--- config.mk ---
export PLATFORM = asap7
export DESIGN_NAME = ciscud_captador
export DESIGN_NICKNAME = d
export VERILOG_FILES = /design/src/rtl/ciscud_captador.sv
export SDC_FILE = /design/constraint.sdc
export NUM_CORES = 1
export LEC_CHECK = 0
export BUFFER_PORTS_ARGS = -buffer_cell BUFx4_ASAP7_75t_R
export CELL_PAD_IN_SITES_DETAIL_PLACEMENT = 1
export CELL_PAD_IN_SITES_GLOBAL_PLACEMENT = 2
export CORE_MARGIN = 1
export CORE_UTILIZATION = 40
export CORNER = TC
export DETAILED_ROUTE_END_ITERATION = 12
export GPL_ROUTABILITY_DRIVEN = 0
export MAX_ROUTING_LAYER = M5
export PLACE_DENSITY = 0.86
export SYNTH_ARGS = -nofsm -noshare
export SYNTH_HDL_FRONTEND = slang
export SYNTH_SLANG_ARGS = --single-unit
--- constraint.sdc ---
# times in ps, capacitances in fF
create_clock -name Reloj -period 430 [get_ports Reloj]
set_input_delay 43 -clock Reloj [delete_from_list [all_inputs] [get_ports Reloj]]
set_output_delay 43 -clock Reloj [all_outputs]
set_load 2 [all_outputs]
--- src/rtl/ciscud_captador.sv ---
// -----------------------------------------------------------------------------
// ciscud_captador -- instruction fetch stage of the CiscUd core.
//
// Reads variable-length instructions (1..4 bytes, length encoded in
// opcode[7:6]) one byte per memory handshake and hands each complete
// instruction, left-aligned with the opcode in [31:24], to the decoder.
// A redirect from execute may arrive at any time; it never abandons a read
// the memory has not acknowledged yet, so it is parked until that read ends.
//
// Ports
//   Reloj        clock, rising edge
//   Reiniciar    asynchronous active-low reset
//   MemDir       byte address of the current read (the PC)
//   MemLeer      read request, high while fetching
//   MemDato      read data, sampled when MemLeer & MemListo
//   MemListo     memory acknowledge for the current read
//   Instr        assembled instruction, unused low bytes zero
//   InstrLong    instruction length in bytes (1..4)
//   InstrPC      address of the opcode byte
//   InstrValida  Instr/InstrLong/InstrPC valid
//   InstrTomada  decoder accepts the presented instruction
//   Salto        redirect request (one-cycle pulse)
//   DirSalto     redirect target
// -----------------------------------------------------------------------------
module ciscud_captador #(
  parameter int                   ANCHO_DIR  = 8,
  parameter logic [ANCHO_DIR-1:0] PC_INICIAL = '0
) (
  input  logic                 Reloj,
  input  logic                 Reiniciar,
  output logic [ANCHO_DIR-1:0] MemDir,
  output logic                 MemLeer,
  input  logic [7:0]           MemDato,
  input  logic                 MemListo,
  output logic [31:0]          Instr,
  output logic [2:0]           InstrLong,
  output logic [ANCHO_DIR-1:0] InstrPC,
  output logic                 InstrValida,
  input  logic                 InstrTomada,
  input  logic                 Salto,
  input  logic [ANCHO_DIR-1:0] DirSalto
);

  typedef enum logic [1:0] {
    PEDIR_OP  = 2'd0,
    PEDIR_OPR = 2'd1,
    ENTREGA   = 2'd2
  } estado_t;

  estado_t              r_estado;
  estado_t              w_estado_sig;
  logic [ANCHO_DIR-1:0] r_pc;
  logic [31:0]          r_instr;
  logic [2:0]           r_long;
  logic [ANCHO_DIR-1:0] r_instr_pc;
  logic [2:0]           r_cuenta;
  logic                 r_pend;
  logic [ANCHO_DIR-1:0] r_dir_pend;

  logic                 w_captura;
  logic                 w_redir;
  logic [ANCHO_DIR-1:0] w_dir_redir;
  logic                 w_fin_opr;
  logic [ANCHO_DIR-1:0] w_pc_mas1;

  // Instruction length from the two top opcode bits: 00->1 .. 11->4.
  function automatic logic [2:0] long_de_op(input logic [7:0] op);
    return {1'b0, op[7:6]} + 3'd1;
  endfunction

  assign w_pc_mas1   = r_pc + {{(ANCHO_DIR-1){1'b0}}, 1'b1};
  assign w_captura   = MemLeer & MemListo;
  // A fresh Salto wins over a parked one (it overwrites the latched target).
  assign w_dir_redir = Salto ? DirSalto : r_dir_pend;
  // Redirect takes effect immediately in ENTREGA, otherwise only on the edge
  // that completes the outstanding read (whose byte is then dropped).
  assign w_redir     = ((r_estado == ENTREGA) & Salto) | (w_captura & (Salto | r_pend));
  assign w_fin_opr   = (3'(r_cuenta + 3'd1) == r_long);

  assign MemDir    = r_pc;
  assign Instr     = r_instr;
  assign InstrLong = r_long;
  assign InstrPC   = r_instr_pc;

  // --- state register ---
  always_ff @(posedge Reloj or negedge Reiniciar) begin
    if (!Reiniciar) begin
      r_estado <= PEDIR_OP;
    end else begin
      r_estado <= w_estado_sig;
    end
  end

  // --- next state and state-decoded outputs ---
  always_comb begin
    w_estado_sig = r_estado;
    MemLeer      = 1'b0;
    InstrValida  = 1'b0;
    case (r_estado)
      PEDIR_OP: begin
        MemLeer = 1'b1;
        if (MemListo) begin
          if (Salto | r_pend)                w_estado_sig = PEDIR_OP;
          else if (long_de_op(MemDato) == 3'd1) w_estado_sig = ENTREGA;
          else                               w_estado_sig = PEDIR_OPR;
        end
      end
      PEDIR_OPR: begin
        MemLeer = 1'b1;
        if (MemListo) begin
          if (Salto | r_pend) w_estado_sig = PEDIR_OP;
          else if (w_fin_opr) w_estado_sig = ENTREGA;
        end
      end
      ENTREGA: begin
        InstrValida = 1'b1;
        // Salto together with InstrTomada: the instruction is consumed and
        // the redirect still applies; both lead back to PEDIR_OP.
        if (Salto | InstrTomada) w_estado_sig = PEDIR_OP;
      end
      default: w_estado_sig = PEDIR_OP;
    endcase
  end

  // --- PC, pending redirect and instruction assembly ---
  always_ff @(posedge Reloj or negedge Reiniciar) begin
    if (!Reiniciar) begin
      r_pc       <= PC_INICIAL;
      r_instr    <= 32'h0;
      r_long     <= 3'd0;
      r_instr_pc <= '0;
      r_cuenta   <= 3'd0;
      r_pend     <= 1'b0;
      r_dir_pend <= '0;
    end else if (w_redir) begin
      r_pc   <= w_dir_redir;
      r_pend <= 1'b0;
    end else if (MemLeer && Salto) begin
      // Read still unacknowledged: park the target until it completes.
      r_pend     <= 1'b1;
      r_dir_pend <= DirSalto;
    end else if (w_captura) begin
      r_pc <= w_pc_mas1;
      if (r_estado == PEDIR_OP) begin
        r_instr    <= {MemDato, 24'h0};
        r_instr_pc <= r_pc;
        r_long     <= long_de_op(MemDato);
        r_cuenta   <= 3'd1;
      end else begin
        case (r_cuenta)
          3'd1:    r_instr[23:16] <= MemDato;
          3'd2:    r_instr[15:8]  <= MemDato;
          3'd3:    r_instr[7:0]   <= MemDato;
          default: r_instr        <= r_instr;
        endcase
        r_cuenta <= r_cuenta + 3'd1;
      end
    end
  end

endmodule

==> results of run 1 <==
## state kept, by name (all words and copies together) (netlist names)
name        flops
MemDir          8
Instr          32
r_dir_pend      8
r_estado        2
r_pend          1
InstrLong       3
InstrPC         8
r_cuenta        3
## power by group through the flow
stage / combinational [µW] / sequential, µW / clock [µW]
5_1_grt: 430 / 336 / 143
2_1_floorplan: 289 / 319 / 0
3_3_place_gp: 407 / 335 / 0
4_1_cts: 413 / 331 / 138
6_report: 408 / 330 / 135
3_5_place_dp: 411 / 336 / 0
## layout by cell type (no fill, tap or decap), drive strengths merged
master	instances
AND2	5
AO21	38
AOI22	3
OA22	1
AOI21	5
OR4	3
OR5	1
AO31	5
OR2	6
XOR2	2
OA21	30
OA221	1
OAI22	1
AND4	27
TIEHI	65
OR3	8
OAI21	4
BUF	87
NAND2	34
OA211	2
DFFASRHQN	65
AND3	8
OA31	1
AO221	4
XNOR2	1
NOR2	8
INV	63
## metrics by stage
stage               total power, µW  cell area [µm²]  util [%]
floorplan                       608             52.8         -
global placement                743             60.6      49.2
detailed placement              747             60.6      49.2
CTS                             882             62.4      50.7
global route                    909             62.4      50.7
finish                          873             62.4      50.7
## worst register-to-register path, delay by kind of cell (launching register included)
family | cells | stage delay, ps
simple gates | 2 | 80
buf+inv | 2 | 99
compound gates | 1 | 25
flops | 1 | 102
## routing by layer
metal | up-vias | share of wire, %
M7 | - | 0
M6 | 0 | 0
M5 | 0 | 3.5
M4 | 59 | 8.5
M3 | 200 | 46
M2 | 1944 | 41
M1 | 1344 | -
## logic make-up (layout without fill, tap and decap cells)
logic type	after synthesis	in the layout	synth area share (%)
buf+inv	79	150	9.64
compound gates	95	95	21.2
xor+xnor	3	3	0.962
flops	65	65	49.2
other cells	1	65	0.0874
simple gates	100	100	18.9
## final cells by class
| cell class | instances | area share (%) |
|---|---|---|
| clock inverter | 3 | 0.397 |
| sequential | 65 | 39.5 |
| clock buffer | 13 | 2.52 |
| tie | 65 | 4.56 |
| timing repair buffer | 74 | 12.1 |
| inverter | 60 | 4.25 |
| tap | 82 | 3.83 |
| multi-input combinational | 198 | 32.9 |
## worst paths after layout
path,start,to,slack (ps),cells after the start
max,r_estado[0],Instr[27],106,5
min,Reiniciar,Instr[4],3,1
max reg2reg,r_estado[0],Instr[27],106,5
min reg2reg,MemDir[4],MemDir[4],61,1
max in group asynchronous,Reiniciar,r_dir_pend[4],383,1
min in group Reloj,DirSalto[0],r_dir_pend[0],10,2
==> results.json, run 1 <==
{
  "powerDensity_mw_per_mm2": 14000,
  "place.port_buffers": 73,
  "wl_m4_um": 90,
  "num_vias": 3547,
  "ys_ff_latch": 65,
  "seqPwrFrac_pct": 37.8,
  "dpl_worst_slack_ps": 110,
  "synth_warnings": 1,
  "dpl.hpwl_um": 776,
  "cts_buffers": 9,
  "power_frac_clock_pct": 15.5,
  "cts_setup_buffers": 0,
  "initial_core_util_pct": 40.6,
  "maxCapViolations": 0,
  "grt_max_degree": 66,
  "die_x_um": 13.2,
  "wl_um": 1060,
  "slowest_stage": "DFFASRHQNx1",
  "grtUsagem2_pct": 19.3,
  "drt_iter0_drc": 80,
  "arrival_ps": 368,
  "diodes": 0,
  "multiInputGateArea_um2": 20.5,
  "h-tree-depth": 3,
  "peakVddDrop_uv": 5840,
  "path_buf_inv": 2,
  "swShare_pct": 36.4,
  "p_comb_share_pct": 46.7,
  "fin_tns_setup_ps": 0,
  "fp.dieArea_um2": 174,
  "wl_m3_um": 491,
  "cts_resized": 0,
  "rows": 41,
  "cts_tree": "built",
  "skew_ps": 3.42,
  "place_inst": 544,
  "yosysTopAreaCell": "DFFASRHQNx1",
  "stdcell_count": 560,
  "vias_per_cell": 6.33,
  "synth_commonest_cells": "65 x DFFASRHQNx1, 58 x INVx1, 38 x AO21x1",
  "required_ps": 474,
  "use_m3_pct": 13.9,
  "p_switching_uw": 318,
  "drt_drc_violations_left": 0,
  "setup_ws_ps": 106,
  "p_int_uw": 556,
  "clk_latency_ps": 62,
  "p_leak_uw": 0.0438,
  "synth_flop_cell": "DFFASRHQNx1",
  "ys_types": 35,
  "hold_violations": 0,
  "maxSlewViolCount": 0,
  "wl_m2_um": 439,
  "period_needed_ps": 324,
  "worstSetupPathType": "register to register",
  "busiest_layer": "M2",
  "syn_to_final_growth_pct": 24.7,
  "setup_viol": 0,
  "final_net_count": 494,
  "avgSynthCellArea_um2": 0.146,
  "clk_pin_slew_ps": 22,
  "ys_seq_area_share_pct": 49.2,
  "cp_top_family": "flip-flops",
  "globalRouteOverflowTotal": 0,
  "grtUsageTotal_pct": 10.0,
  "critPathMaxStageDelay_ps": 102,
  "dr.pass1.iters": 4,
  "whs_ps": 3.22,
  "die_y_um": 13.2,
  "grt_pass1_vias": 3306,
  "clkSinkCount": 65,
  "ys_top_cells_by_area": "DFFASRHQNx1 49%, AO21x1 6.6%, OA21x2 6.1%, NAND2x1 5.8%, AND4x1 5.5%",
  "start_kind": "register",
  "yosysTopAreaCellShare_pct": 49.2,
  "num_io_pins": 74,
  "crit_chain": "INVx1 > OR4x1 > BUFx3 > NAND2x1 > OA21x2",
  "drive_above_1_share_pct": 31.0,
  "tightest_slew_ps": 169,
  "coreArea_um2": 123,
  "cts_buffer_depth": 2,
  "grt_util_m4_pct": 2.51,
  "synth.cell_area_um2": 50.0,
  "routedWlPerCell_um": 1.89,
  "cts-root-buf": "BUFx4",
  "regArea_um2": 24.6,
  "async_reset_ff_share_pct": 100,
  "hold_path.class": "primary input to asynchronous set/reset pin",
  "syn_inst": 343,
  "crit_path_max_fanout": 35,
  "status": "completed",
  "hold_buffers": 0,
  "finalCritPeriodShare_pct": 75.4,
  "yosysMostFrequentCell": "DFFASRHQNx1",
  "fmax_mhz": 3080,
  "end_kind": "register",
  "rsz0062_at_grt": "false",
  "slew_headroom_pct": 47.3,
  "final.fill_count": 858,
  "drtAntennaViolNets": 0,
  "grt_pass1_wl_um": 1710
}
No activity file was read; power rests on OpenSTA's default activity.
==> inputs of run 2 (changes only) <==
- ABC_AREA: not set -> 1
- CORE_UTILIZATION: 40 -> 33
- PLACE_DENSITY: 0.86 -> 0.78
- clock period: 430 -> 290 ps (I/O delays scaled with it)
==> results.json, run 2 <==
{
  "status": "completed",
  "hold_violations": 0,
  "drive_above_1_share_pct": 26.1,
  "dpl.hpwl_um": 835,
  "syn_inst": 375,
  "required_ps": 335,
  "maxCapViolations": 0,
  "busiest_layer": "M2",
  "avgSynthCellArea_um2": 0.135,
  "tightest_slew_ps": 171,
  "drt_drc_violations_left": 0,
  "syn_to_final_growth_pct": 28.1,
  "synth_flop_cell": "DFFASRHQNx1",
  "drtAntennaViolNets": 0,
  "clkSinkCount": 65,
  "p_int_uw": 779,
  "place.port_buffers": 73,
  "grt_max_degree": 66,
  "synth.cell_area_um2": 50.8,
  "final_area_um2": 65.0,
  "ys_types": 33,
  "cts_buffers": 9,
  "peakVddDrop_uv": 3210,
  "clk_pin_slew_ps": 21,
  "slew_headroom_pct": 46.4,
  "powerDensity_mw_per_mm2": 19300,
  "crit_path_max_fanout": 9,
  "yosysTopAreaCell": "DFFASRHQNx1",
  "power_frac_clock_pct": 16.4,
  "h-tree-depth": 3,
  "dpl_cell_area_um2": 62.8,
  "whs_ps": 7.51,
  "synth_commonest_cells": "75 x INVx1, 65 x DFFASRHQNx1, 62 x AO21x1",
  "cts_tree": "built",
  "rsz0062_at_grt": "false",
  "grtUsagem2_pct": 15.6,
  "finalCritPeriodShare_pct": 94.8,
  "wl_um": 1090,
  "die_x_um": 14.4,
  "maxSlewViolCount": 0,
  "cts_resized": 0,
  "start_kind": "register",
  "cts_buffer_depth": 2,
  "arrival_ps": 320,
  "grtUsageTotal_pct": 8.78,
  "setup_viol": 0,
  "diodes": 0,
  "swShare_pct": 38.0,
  "coreArea_um2": 150,
  "ys_ff_latch": 65,
  "synth_warnings": 1,
  "final_core_util_pct": 43.3,
  "crit_chain": "INVx1 > NAND2x1 > OAI21x1 > INVx1 > AO21x1 > AOI21x1",
  "fmax_mhz": 3640,
  "ys_top_cells_by_area": "DFFASRHQNx1 49%, AO21x1 11%, NOR2x1 9.8%, INVx1 6.5%, NAND2x1 3.4%",
  "dr.pass1.iters": 4,
  "num_vias": 3541,
  "async_reset_ff_share_pct": 100,
  "p_leak_uw": 0.0440,
  "rows": 45,
  "routedWlPerCell_um": 1.78,
  "seqPwrFrac_pct": 34.8,
  "p_comb_share_pct": 48.8,
  "skew_ps": 3.99,
  "period_needed_ps": 275,
  "critical_path.most_common_cell": "INVx1",
  "critPathMaxStageDelay_ps": 78,
  "largest_reg_flops": 32,
  "vias_per_cell": 5.76,
  "hold_path.class": "primary input to asynchronous set/reset pin",
  "die_y_um": 14.4,
  "cts-root-buf": "BUFx4",
  "worstSetupPathType": "register to register",
  "fin_tns_setup_ps": 0,
  "yosysTopAreaCellShare_pct": 48.5,
  "num_io_pins": 74,
  "ys_seq_area_share_pct": 48.5,
  "grt_pass1_vias": 3515,
  "stdcell_count": 615,
  "end_kind": "register",
  "clk_latency_ps": 63,
  "final_net_count": 542,
  "drt_iter0_drc": 46,
  "use_m3_pct": 12.8,
  "fp.dieArea_um2": 208,
  "grt_util_m4_pct": 1.69,
  "yosysMostFrequentCell": "INVx1",
  "globalRouteOverflowTotal": 0,
  "final_common_cell": "BUFx4",
  "final.fill_count": 1000,
  "initial_core_util_pct": 33.8,
  "place_inst": 594,
  "grt_pass1_wl_um": 1760,
  "layout_common_cells": "82 x BUFx4, 75 x INVx1, 65 x DFFASRHQNx1, 65 x TIEHIx1, 62 x AO21x1",
  "p_switching_uw": 478,
  "slowest_stage": "DFFASRHQNx1"
}
[run 2: stage by stage]
step,power [µW],setup WS [ps]
2_1_floorplan,858,18.7
3_3_place_gp,1060,18.2
3_5_place_dp,1060,10.1
4_1_cts,1270,14.5
5_1_grt,1310,4.41
6_report,1260,15.1
[run 2: path summary, 6_finish.rpt]
check | startpoint | endpoint | slack, ps | depth (start not counted)
worst max-delay path | r_estado[1] | MemDir[1] | 15 | 6
worst min-delay path | Reiniciar | InstrLong[1] | 8 | 2
worst max register to register | r_estado[1] | MemDir[1] | 15 | 6
worst min register to register | MemDir[4] | MemDir[4] | 67 | 1
max in group asynchronous | Reiniciar | Instr[26] | 238 | 2
min in group Reloj | MemDato[6] | InstrLong[0] | 8 | 4
[run 2: cell type report]
cell class	count	area [µm²]	area share, %
Timing Repair Buffer	87	8.65	13.3
Clock inverter	1	0.0729	0.112
Inverter	79	3.57	5.49
Multi-Input combinational cell	214	20.9	32.1
Sequential cell	65	24.6	37.9
Tap cell	90	2.62	4.04
Tie cell	65	2.84	4.37
Clock buffer	14	1.75	2.69
[run 2: kinds of logic (layout without fill, tap and decap cells)]
| logic type | Yosys count | after routing | share of synthesized area [%] |
|---|---|---|---|
| simple gates | 103 | 103 | 18.6 |
| xor+xnor | 3 | 3 | 0.947 |
| flops | 65 | 65 | 48.5 |
| other cells | 1 | 65 | 0.0861 |
| compound gates | 108 | 108 | 21.6 |
| buf+inv | 95 | 181 | 10.3 |
[run 2: routing by layer]
metal | up-vias | routed length [µm]
M6 | 0 | 0
M4 | 54 | 52
M5 | 0 | 46
M1 | 1400 | -
M7 | - | 0
M3 | 137 | 530
M2 | 1950 | 465
[run 2: critical path: cells and delay by family (launching register included)]
family                 cells  cell delay [ps]
buffers and inverters      2               69
AOI/OAI and AO/OA          3               89
and+or+nand+nor            1               22
DFF                        1               78
[run 2: repair_timing]
action | in CTS | in global routing
hold buffers | 5 | 1
endpoints found under the hold margin | 21 | 2
setup buffers | 0 | 0
[run 2: power by group through the flow]
stage               Sequential [µW]  Combinational, µW  Clock, µW
floorplan                       434                424          0
global placement                444                613          0
detailed placement              445                617          0
CTS                             438                622        211
global route                    444                646        221
finish                          437                613        206
